File: config.mk
export PLATFORM = asap7
export DESIGN_NAME = pipe_result_collector
export DESIGN_NICKNAME = d
export VERILOG_FILES = /design/src/rtl/pipe_result_collector.sv
export SDC_FILE = /design/constraint.sdc
export NUM_CORES = 1
export LEC_CHECK = 0
export BUFFER_PORTS_ARGS = -buffer_cell BUFx2_ASAP7_75t_R
export CAP_MARGIN = 20
export CORE_ASPECT_RATIO = 0.9
export CORE_MARGIN = 1
export CORE_UTILIZATION = 54
export CORNER = TC
export DETAILED_ROUTE_END_ITERATION = 12
export GPL_ROUTABILITY_DRIVEN = 0
export PLACE_DENSITY = 0.76
export SLEW_MARGIN = 20
export SYNTH_ARGS = -nofsm -noshare
export SYNTH_HDL_FRONTEND = slang
export SYNTH_SLANG_ARGS = --single-unit
File: constraint.sdc
# times in ps, capacitances in fF
create_clock -name clk -period 300 [get_ports clk]
set_clock_uncertainty 15 [all_clocks]
set_input_delay 60 -clock clk [delete_from_list [all_inputs] [get_ports clk]]
set_output_delay 60 -clock clk [all_outputs]
set_load 3 [all_outputs]
File: src/rtl/pipe_result_collector.sv
// ============================================================================
// Module   : pipe_result_collector
// Purpose  : Packs SUM_W-bit adder beats, LSB nibble first, into one word of
//            NIBBLES*SUM_W bits. The result is held in an output register with
//            a valid/ready handshake.
//            Optional macro: COLLECT_PARITY_EN adds the out_parity port.
// Revision : 1.0 - initial release
// ============================================================================
`default_nettype none

module pipe_result_collector #(
    parameter int SUM_W   = 4,
    parameter int NIBBLES = 4,
    parameter int CNT_W   = 3
) (
    input  logic                     clk,
    input  logic                     rst,
    input  logic                     in_valid,
    output logic                     in_ready,
    input  logic [SUM_W-1:0]         in_sum,
    input  logic                     in_carry,
    input  logic                     in_last,
    output logic                     out_valid,
    input  logic                     out_ready,
    output logic [NIBBLES*SUM_W-1:0] out_data,
    output logic                     out_carry,
    output logic [CNT_W-1:0]         out_count,
    output logic                     out_short
`ifdef COLLECT_PARITY_EN
    ,
    output logic                     out_parity
`endif
);

    localparam int         c_data_w   = NIBBLES * SUM_W;
    localparam logic [0:0] c_st_empty = 1'b0;
    localparam logic [0:0] c_st_full  = 1'b1;

    logic [0:0]          r_state;
    logic [CNT_W-1:0]    r_idx;
    logic [c_data_w-1:0] r_work;
    logic [c_data_w-1:0] r_out_data;
    logic                r_out_carry;
    logic [CNT_W-1:0]    r_out_count;
    logic                r_out_short;

    logic                w_accept;
    logic                w_last_slot;
    logic                w_complete;
    logic [c_data_w-1:0] w_merged;

    assign in_ready    = (r_state == c_st_empty) || out_ready;
    assign w_accept    = in_valid && in_ready;
    assign w_last_slot = (r_idx == CNT_W'(NIBBLES - 1));
    assign w_complete  = w_accept && (w_last_slot || in_last);

    // Nibbles below idx come from the working register, the current beat goes
    // at idx, and everything above is forced to zero.
    always_comb begin
        w_merged = '0;
        for (int k = 0; k < NIBBLES; k++) begin
            if (k < int'(r_idx)) begin
                w_merged[k*SUM_W +: SUM_W] = r_work[k*SUM_W +: SUM_W];
            end else if (k == int'(r_idx)) begin
                w_merged[k*SUM_W +: SUM_W] = in_sum;
            end
        end
    end

`ifdef COLLECT_PARITY_EN
    logic r_out_parity;
    assign out_parity = r_out_parity;
`endif

    always_ff @(posedge clk) begin
        if (rst) begin
            r_state     <= c_st_empty;
            r_idx       <= '0;
            r_work      <= '0;
            r_out_data  <= '0;
            r_out_carry <= 1'b0;
            r_out_count <= '0;
            r_out_short <= 1'b0;
`ifdef COLLECT_PARITY_EN
            r_out_parity <= 1'b0;
`endif
        end else begin
            if ((r_state == c_st_full) && out_ready) begin
                r_state <= c_st_empty;
            end
            if (w_complete) begin
                // A completing beat wins over the drain above: a new result
                // loads in the same cycle the old one leaves.
                r_state     <= c_st_full;
                r_out_data  <= w_merged;
                r_out_carry <= in_carry;
                r_out_count <= r_idx + 1'b1;
                r_out_short <= (r_idx < CNT_W'(NIBBLES - 1));
`ifdef COLLECT_PARITY_EN
                r_out_parity <= (^w_merged) ^ in_carry;
`endif
                r_idx       <= '0;
                r_work      <= '0;
            end else if (w_accept) begin
                r_work[r_idx*SUM_W +: SUM_W] <= in_sum;
                r_idx                        <= r_idx + 1'b1;
            end
        end
    end

    assign out_valid = (r_state == c_st_full);
    assign out_data  = r_out_data;
    assign out_carry = r_out_carry;
    assign out_count = r_out_count;
    assign out_short = r_out_short;

endmodule

`default_nettype wire

==> results of run 1 <==
## layer usage
| metal | vias to the layer above | share of wire | GRT usage | wire [um] |
|---|---|---|---|---|
| M7 | - | 0 | 0 | 0 |
| M6 | 0 | 0 | 0 | 0 |
| M1 | 798 | - | - | - |
| M4 | 23 | 0.083 | 0.0315 | 40 |
| M5 | 0 | 0.037 | 0.0268 | 18 |
| M2 | 997 | 0.41 | 0.169 | 200 |
| M3 | 103 | 0.46 | 0.138 | 222 |
## path summary, 6_finish.rpt
path | cells after the start | end | from | slack [ps]
min reg2reg | 1 | r_work[13]$_SDFFE_PP0P_ | r_work[13]$_SDFFE_PP0P_ | 41
max reg2reg | 5 | out_data[8]$_SDFFE_PP0P_ | out_valid$_SDFFE_PP0P_ | 32
max | 5 | out_data[8]$_SDFFE_PP0P_ | out_valid$_SDFFE_PP0P_ | 32
min | 2 | out_carry$_SDFFE_PP0P_ | in_carry | 10
## per-stage QoR
stage | area [um^2] | total power, uW
after floorplan | 28.3 | 230
after global routing | 32.1 | 321
after detailed placement | 31.6 | 243
after CTS | 32.1 | 314
after global placement | 31.6 | 243
final | 32.1 | 313
## report_power, final
part | leakage, uW | switching [uW] | total [uW] | internal [uW]
clock | 0.000546 | 50.1 | 76.8 | 26.8
combinational | 0.0175 | 32.4 | 59.2 | 26.8
sequential | 0.00914 | 4.66 | 176 | 172
## registers in the layout (all words and copies together), names as in the netlist
register and flops:
out_short 1, r_idx 3, out_valid 1, out_count 3, r_work 16, out_carry 1
out_data 16
## cells in the mapped netlist, types with 2 or more instances
cell type  instances  area [um^2]
AND2x2             2        0.175
DFFHQNx1          41         12.0
OAI21x1            2        0.233
AND4x1             5        0.510
BUFx6f             2        0.292
INVx1             27         1.18
OA211x2           31         3.62
OR3x1              4        0.350
NAND2x1           25         2.19
NAND3x1            3        0.481
OR2x2              2        0.175
BUFx3              4        0.350
OA21x2            10         1.02
BUFx2              9        0.656
OR4x1              5        0.510
AND3x1             4        0.350
AOI21x1            2        0.233
AO21x1             8        0.700
NOR2x1            18         1.57
AOI211x1           4        0.700
## cell type report
type                            count  area share
Multi-Input combinational cell    131       0.428
Inverter                           27      0.0368
Timing Repair Buffer               42      0.0998
Sequential cell                    41       0.372
Clock buffer                        8      0.0181
Tap cell                           50      0.0454
## logic make-up after synthesis
kind of cell | count (synthesis)
and+or+nand+nor | 69
AOI/OAI and AO/OA | 60
buffers and inverters | 43
DFF | 41
xor gates and xnor gates | 2
## cell usage in the layout (no fill, tap or decap), drive strengths merged
master / n
AND2: 2
AND3: 4
AND4: 5
AO21: 8
AO32: 1
AOI21: 2
AOI211: 4
AOI221: 1
BUF: 50
DFFHQN: 41
INV: 27
NAND2: 25
NAND3: 3
NOR2: 19
OA21: 10
OA211: 31
OA22: 1
OAI21: 2
OR2: 2
OR3: 4
OR4: 5
XNOR2: 1
XOR2: 1
==> summary.md, run 1 <==
| Metric | Value |
|---|---|
| MaxCap Viol Count | 0 |
| Total GRT Usage | 0.0745 |
| Total Wirelength | 482 um |
| IO buf count | 32 |
| Hold Vio Cnt, Final | 0 |
| Pin count of the biggest net entering global routing | 19 |
| Clk pin slew, worst setup/hold paths | approximately 36 ps |
| CTS Buffer Depth | 2 |
| CTS tree | done |
| # hold bufs at CTS | 0 |
| Post-DP HPWL | 351 um |
| Post-synthesis xor/xnor area fraction | 0.0113 |
| Ys async rst share | 0 |
| Remaining Overflow, GRT | 0 |
| Total CTS buffers | 5 |
| Adder-Cell Fraction of Synth Area | 0 |
| Proportion of layout cells with a drive suffix above 1 | 0.398 |
| Mapped Avg Cell Area | 0.132 um^2 |
| Pwr/cell area | 9730 nW/um^2 |
| Cells along the critical path | OA211x2, AOI21x1, BUFx3, OR4x1, OA211x2 |
| Post-CTS Resized | 0 |
| Post-synthesis register bit count | roughly 40 |
| Mapped Area | about 28 um^2 |
| Core region area | 51.0 um^2 |
| Sequential area share after synthesis | 0.422 |
| Critical Path Max Stage Delay | roughly 75 ps |
| Die area | between 80 and 90 um^2 |
| Pleak | between 0.02 and 0.03 uW |
| Drt first pass iters | 3 |
| Clock Latency Late Sink | about 53 ps |
| Run status | complete, no violations |
| P&R area growth vs syn | 13.5% |
| Highest-delay cell along the critical path | DFFHQNx1 |
| Row cnt | 25 |
| Critical Path RT | 337 ps |
| 1st-iter DRT viols | 62 |
| Vias per cell | 6.42 |
| CP max FO | 16 |
| Cell family with most CP delay | compound AO/OA/AOI/OAI gates |
| Placed cell count | 291 |
| Syn_nets | roughly 230 |
| ANT cells | 0 |
| First-pass GRT wire length | 798 um |
| Footprint of the multi-input gates | 13.7 um^2 |
| Die span in y | 8.87 um |
| Final Cycle Share | 0.893 |
| Hold_ws | 9.81 ps |
| TNS Setup | 0 ps |
| Fin worst setup slack | 32.1 ps |
| CTS HTree Levels | 2 |
| CP Launch Type | flop |
| CP Capture Type | flop |
| # clock sinks | 41 |
| RSZ-0062 raised after global routing | false |
| Netlist cell types | 27 |
| Place WS | ~24 ps |
| Largest family of logic cells by synthesized area | compound AO/OA/AOI/OAI gates |
| Cell Count, Final, Fillers Out | ~300 |
| # setup viols final | 0 |
| Post-synth top flop | DFFHQNx1 |
| Peak supply drop | 2.28 mV |
| Max-slew violations | 0 |
| Bufs and invs on worst path | 1 |
| Root Buffer Master | BUFx2 |
| Simple-Gate Fraction of Synth Area | 0.228 |
| CP Data Arrival Time | roughly 300 ps |
| Chip width | 9.63 um |
| Ports | 33 |
| Via count | approximately 1900 |
| Cells after synthesis | 215 |
| Post-layout util | 0.630 |
| Setup Crit Path Kind | flop to flop |
| Layout net count | around 260 |
| Slew @ Worst Pin | ~75 ps |
| Vias in the first global route | ~1800 |
| Number of fill cells in the layout | 275 |
| Initial Util | 0.555 |
| Fin crit period | 268 ps |
| Routed WL per cell | 1.61 um |
| Most used cell along the critical path | OA211x2 |
| Postcts setup bufs | 0 |
| Max Clk Rate | 3730 MHz |
| Max_slew headroom | 0.766 |
| Residual DRC | 0 |
| Yosys Warn Count | 1 |
| Compound-Gate Fraction of Synth Area | 0.246 |
| Final ANT Viol Nets | 0 |
| Hold WC Path Type | primary input to flop |
| Register area | 12.0 um^2 |
Note: power is estimated with default switching activity, not from simulation.
==> inputs of run 2 (changes only) <==
--- a/config.mk
+++ b/config.mk
@@ -9,11 +9,11 @@
 export CAP_MARGIN = 20
 export CORE_ASPECT_RATIO = 0.9
 export CORE_MARGIN = 1
-export CORE_UTILIZATION = 54
+export CORE_UTILIZATION = 57
 export CORNER = TC
 export DETAILED_ROUTE_END_ITERATION = 12
 export GPL_ROUTABILITY_DRIVEN = 0
-export PLACE_DENSITY = 0.76
+export PLACE_DENSITY = 0.79
 export SLEW_MARGIN = 20
 export SYNTH_ARGS = -nofsm -noshare
 export SYNTH_HDL_FRONTEND = slang
==> summary.md, run 2 (synthesis gave the netlist of run 1 again) <==
| Metric | Value |
|---|---|
| Die area | 81.9 um^2 (-4.1%) |
| Residual DRC | 0 (unchanged) |
| Total power draw | 335 uW (+7.3%) |
| # setup viols final | 0 (unchanged) |
| # hold bufs at CTS | 0 (unchanged) |
| Commonest non-fill, non-tap cell in the layout | DFFHQNx1 |
| Critical Path RT | 324 ps (-13 ps) |
| Via count | 1940 (+0.99%) |
| RSZ-0062 raised after global routing | false |
| Proportion of layout cells with a drive suffix above 1 | 0.400 (+0.00241) |
| Routed WL per cell | 1.57 um (-2.4%) |
| Peak supply drop | 3.10 mV (+36%) |
| Critical Path Max Stage Delay | 73 ps (-2 ps) |
| Cell family with most CP delay | compound AO/OA/AOI/OAI gates |
| Run status | complete, no violations |
| Layout net count | 259 (+0.39%) |
| Row cnt | 24 (-4.0%) |
| Total Wirelength | 469 um (-2.7%) |
| Slew @ Worst Pin | 83.2 ps (+8.46 ps) |
| Most used cell along the critical path | OA211x2 |
| Post-DP HPWL | 336 um (-4.3%) |
| CTS tree | done |
| CP Launch Type | flop |
| Clk pin slew, worst setup/hold paths | 38 ps (+2 ps) |
| Core region area | 47.9 um^2 (-6.1%) |
| Cells along the critical path | OA211x2, AO21x1, OA211x2, AOI211x1 |
| Pin count of the biggest net entering global routing | 23 (+4) |
| First-pass GRT wire length | 787 um (-1.4%) |
| Ports | 33 (unchanged) |
| Vias per cell | 6.51 (+1.3%) |
| Die span in y | 8.68 um (-2.1%) |
| Clock Latency Late Sink | 53 ps (about the same) |
| CTS Buffer Depth | 2 (unchanged) |
| Most frequent cells in the layout | DFFHQNx1 (41), BUFx2 (38), OA211x2 (31) |
| Hold WC Path Type | primary input to flop |
| TNS Setup | 0 ps (unchanged) |
| Initial Util | 0.590 (+0.0358) |
| Post-CTS Resized | 0 (unchanged) |
| Pwr/cell area | 10300 nW/um^2 (+6.3%) |
| Max-slew violations | 0 (unchanged) |
| Remaining Overflow, GRT | 0 (unchanged) |
| # clock sinks | 41 (unchanged) |
| Final ANT Viol Nets | 0 (unchanged) |
| Pleak | 0.0276 uW (+1.8%) |
| Postcts setup bufs | 0 (unchanged) |
| Max Clk Rate | 3710 MHz (-0.59%) |
| Chip width | 9.43 um (-2.1%) |
| CP max FO | 12 (-4) |
| Final Cycle Share | 0.898 (+0.00533) |
| P&R area growth vs syn | 14.6% |
| Max_slew headroom | 0.740 (-0.0264) |
| Hold Vio Cnt, Final | 0 (unchanged) |
| Vias in the first global route | 1812 (+0.95%) |
| Setup Crit Path Kind | flop to flop |
| Total GRT Usage | 0.0751 (+0.000598) |
| 1st-iter DRT viols | 45 (-27%) |
| Fin crit period | 269 ps (+1.60 ps) |
| CP Capture Type | flop |
| Root Buffer Master | BUFx2 |
| IO buf count | 32 (unchanged) |
| CTS HTree Levels | 2 (unchanged) |
| Bufs and invs on worst path | 0 (-1) |
| ANT cells | 0 (unchanged) |
| Highest-delay cell along the critical path | DFFHQNx1 |
| CP Data Arrival Time | 294 ps (-11 ps) |
| MaxCap Viol Count | 0 (unchanged) |
| Total CTS buffers | 5 (unchanged) |
| Drt first pass iters | 4 (+1) |
==> run 2: cell count changes in the layout (fill, tap and decap cells not counted) <==
| cell | delta |
|---|---|
| BUFx3 | +1 |
| BUFx10 | +2 |
| BUFx2 | -2 |
==> run 2: final timing paths <==
path	startpoint	slack [ps]	depth (start not counted)	end
max	out_valid$_SDFFE_PP0P_	31	4	out_data[1]$_SDFFE_PP0P_
min	in_carry	7	2	out_carry$_SDFFE_PP0P_
max reg2reg	out_valid$_SDFFE_PP0P_	31	4	out_data[1]$_SDFFE_PP0P_
min reg2reg	r_work[15]$_SDFFE_PP0P_	40	1	r_work[15]$_SDFFE_PP0P_
==> run 2: metal layers <==
metal / routed length, um / vias to the layer above / GRT usage
M4: 47 / 23 / 0.0297
M2: 195 / 1022 / 0.172
M5: 17 / 0 / 0.0260
M7: 0 / - / 0
M1: - / 800 / -
M3: 209 / 95 / 0.139
M6: 0 / 0 / 0
==> run 2: power breakdown <==
group,internal [uW],leakage [uW],switching (uW)
Clock,48.1,0.00102,51.0
Sequential,172,0.00914,4.62
Combinational,27.3,0.0175,32.5
==> run 2: stage by stage <==
step | util | instance area, um^2 | worst slack (ps) | hold WS, ps | cells
after floorplan | - | 28.3 | 39.8 | 37.5 | 215
after global placement | 0.659 | 31.6 | 17.4 | 40.2 | 290
after detailed placement | 0.659 | 31.6 | 15.7 | 40.2 | 290
after CTS | 0.676 | 32.4 | 29.2 | 6.78 | 298
after global routing | 0.676 | 32.4 | 19.9 | 4.32 | 298
final | 0.676 | 32.4 | 30.5 | 6.84 | 298
==> run 2: final cells by class <==
class,instances,area (um^2)
clock buffers,8,0.846
fillers,263,15.5
inverters,27,1.18
multi-input cells,131,13.7
flip-flops and latches,41,12.0
well taps,48,1.40
repair buffers,43,3.30
==> inputs of run 3 (changes only) <==
--- a/config.mk
+++ b/config.mk
@@ -8,12 +8,13 @@
 export BUFFER_PORTS_ARGS = -buffer_cell BUFx2_ASAP7_75t_R
 export CAP_MARGIN = 20
 export CORE_ASPECT_RATIO = 0.9
-export CORE_MARGIN = 1
-export CORE_UTILIZATION = 57
+export CORE_MARGIN = 0.5
+export CORE_UTILIZATION = 59
 export CORNER = TC
+export CTS_BUF_LIST = BUFx4_ASAP7_75t_R
 export DETAILED_ROUTE_END_ITERATION = 12
 export GPL_ROUTABILITY_DRIVEN = 0
-export PLACE_DENSITY = 0.79
+export PLACE_DENSITY = 0.81
 export SLEW_MARGIN = 20
 export SYNTH_ARGS = -nofsm -noshare
 export SYNTH_HDL_FRONTEND = slang
==> summary.md, run 3 (synthesis gave the netlist of run 1 again) <==
| Metric | Value |
|---|---|
| MaxCap Viol Count | 0 (unchanged) |
| Most frequent cells in the layout | DFFHQNx1 (41), BUFx2 (32), OA211x2 (31) |
| P&R area growth vs syn | 13.4% |
| # setup viols final | 0 (unchanged) |
| # clock sinks | 41 (unchanged) |
| RSZ-0062 raised after global routing | false |
| CTS Buffer Depth | 2 (unchanged) |
| Run status | complete, no violations |
| Proportion of layout cells with a drive suffix above 1 | 0.395 (-0.00484) |
| Post-layout util | 0.684 (+0.00799) |
| Clock Latency Late Sink | 57 ps (+4 ps) |
| Max-slew violations | 0 (unchanged) |
| M3 WL post-DR | 209 um (unchanged) |
| ANT cells | 0 (unchanged) |
| Highest-delay cell along the critical path | DFFHQNx1 |
| Remaining Overflow, GRT | 0 (unchanged) |
| Critical Path Max Stage Delay | 73 ps (about the same) |
| Core region area | 46.9 um^2 (-2.2%) |
| # hold bufs at CTS | 0 (unchanged) |
| CP Capture Type | flop |
| Die area | 62.8 um^2 (-23%) |
| Postcts setup bufs | 0 (unchanged) |
| Chip width | 8.30 um (-12%) |
| Residual DRC | 0 (unchanged) |
| Pwr/cell area | 10000 nW/um^2 (-3.2%) |
| Hold Vio Cnt, Final | 0 (unchanged) |
| Layout net count | 257 (-0.77%) |
| CP max FO | 16 (+4) |
| Root Buffer Master | BUFx4 |
| Cell Count, Final, Fillers Out | 296 (-0.67%) |
| Pleak | 0.0272 uW (-1.4%) |
| IO buf count | 32 (unchanged) |
| Clk pin slew, worst setup/hold paths | 24 ps (-13 ps) |
| Cells along the critical path | OA211x2, AOI21x1, BUFx3, OR4x1, OA211x2 |
| CTS HTree Levels | 2 (unchanged) |
| Row cnt | 24 (unchanged) |
| Critical Path RT | 337 ps (+12 ps) |
| M4 Routed Length | 34 um (-28%) |
| CP Data Arrival Time | 311 ps (+18 ps) |
| Max Clk Rate | 3640 MHz (-2.0%) |
| Max_slew headroom | 0.747 (+0.00685) |
| Vias per cell | 6.51 (about the same) |
| Max Used Layer | M5 |
| Peak supply drop | 2.26 mV (-27%) |
| Routed WL per cell | 1.53 um (-2.8%) |
| Placed cell count | 288 (-0.69%) |
| First-pass GRT wire length | 743 um (-5.6%) |
| Final Cycle Share | 0.916 (+0.0180) |
| Setup Crit Path Kind | flop to flop |
| TNS Setup | 0 ps (unchanged) |
| Total Wirelength | 453 um (-3.4%) |
| Total power draw | 321 uW (-4.2%) |
| Pin count of the biggest net entering global routing | 19 (-17%) |
| CTS tree | done |
| Hold WC Path Type | primary input to flop |
| Via count | 1928 (-0.62%) |
| Slew @ Worst Pin | 81.0 ps (-2.19 ps) |
| Post-CTS Resized | 0 (unchanged) |
| CP Launch Type | flop |
| Cell family with most CP delay | compound AO/OA/AOI/OAI gates |
| Total CTS buffers | 5 (unchanged) |
| Final ANT Viol Nets | 0 (unchanged) |
| Vias in the first global route | 1725 (-4.8%) |
| Commonest non-fill, non-tap cell in the layout | DFFHQNx1 |
| 1st-iter DRT viols | 34 (-24%) |
| Initial Util | 0.604 (+0.0132) |
| Wire length on M2 | 193 um (-1.0%) |
| Total GRT Usage | 0.0942 (+0.0191) |
| Drt first pass iters | 4 (unchanged) |
| Ports | 33 (unchanged) |
| Number of fill cells in the layout | 256 (-2.7%) |
| Fin crit period | 275 ps (+5.40 ps) |
| Post-DP HPWL | 333 um (-0.69%) |
| Bufs and invs on worst path | 1 (+1) |
| Most used cell along the critical path | OA211x2 |
| Die span in y | 7.57 um (-13%) |
[run 3: changes by cell type in the layout (fill, tap and decap cells not counted)]
cell,delta
INVx2,+3
BUFx2,-6
BUFx10,-2
BUFx3,-2
BUFx4,+5
[run 3: cell type report]
| type | count | area [um^2] | area share |
|---|---|---|---|
| repair buffers | 41 | 3.12 | 0.0972 |
| multi-input cells | 131 | 13.7 | 0.428 |
| flip-flops and latches | 41 | 12.0 | 0.373 |
| inverters | 27 | 1.18 | 0.0368 |
| clock buffers | 5 | 0.510 | 0.0159 |
| clock inverters | 3 | 0.175 | 0.00545 |
| well taps | 48 | 1.40 | 0.0436 |
[run 3: power breakdown]
group | switching (uW) | internal (uW)
Clock | 52.9 | 32.8
Sequential | 5.20 | 172
Combinational | 31.6 | 26.5
[run 3: final timing paths]
| check | to | depth (start not counted) | start | slack (ps) |
|---|---|---|---|---|
| max | out_data[10]$_SDFFE_PP0P_ | 5 | out_valid$_SDFFE_PP0P_ | 25 |
| min | out_carry$_SDFFE_PP0P_ | 2 | in_carry | 10 |
| max reg2reg | out_data[10]$_SDFFE_PP0P_ | 5 | out_valid$_SDFFE_PP0P_ | 25 |
| min reg2reg | r_work[12]$_SDFFE_PP0P_ | 1 | r_work[12]$_SDFFE_PP0P_ | 42 |
[run 3: routing by layer]
| metal | GRT usage | up-vias |
|---|---|---|
| M2 | 0.225 | 1006 |
| M5 | 0.0340 | 0 |
| M6 | 0 | 0 |
| M3 | 0.174 | 99 |
| M4 | 0.0294 | 27 |
| M1 | - | 796 |
| M7 | 0 | - |
[run 3: through the flow]
step	hold slack, ps	instance area (um^2)	setup slack, ps
after floorplan	37.5	28.3	39.8
after detailed placement	41.0	31.4	22.4
after global routing	7.29	32.1	16.0
after CTS	9.64	32.1	28.6
final	10.0	32.1	25.1
after global placement	40.9	31.4	25.3
[run 3: worst register-to-register path, stage by stage (launching register included)]
cell	delay, ps
DFFHQNx1	73
OA211x2	52
AOI21x1	20
BUFx3	35
OR4x1	39
OA211x2	36
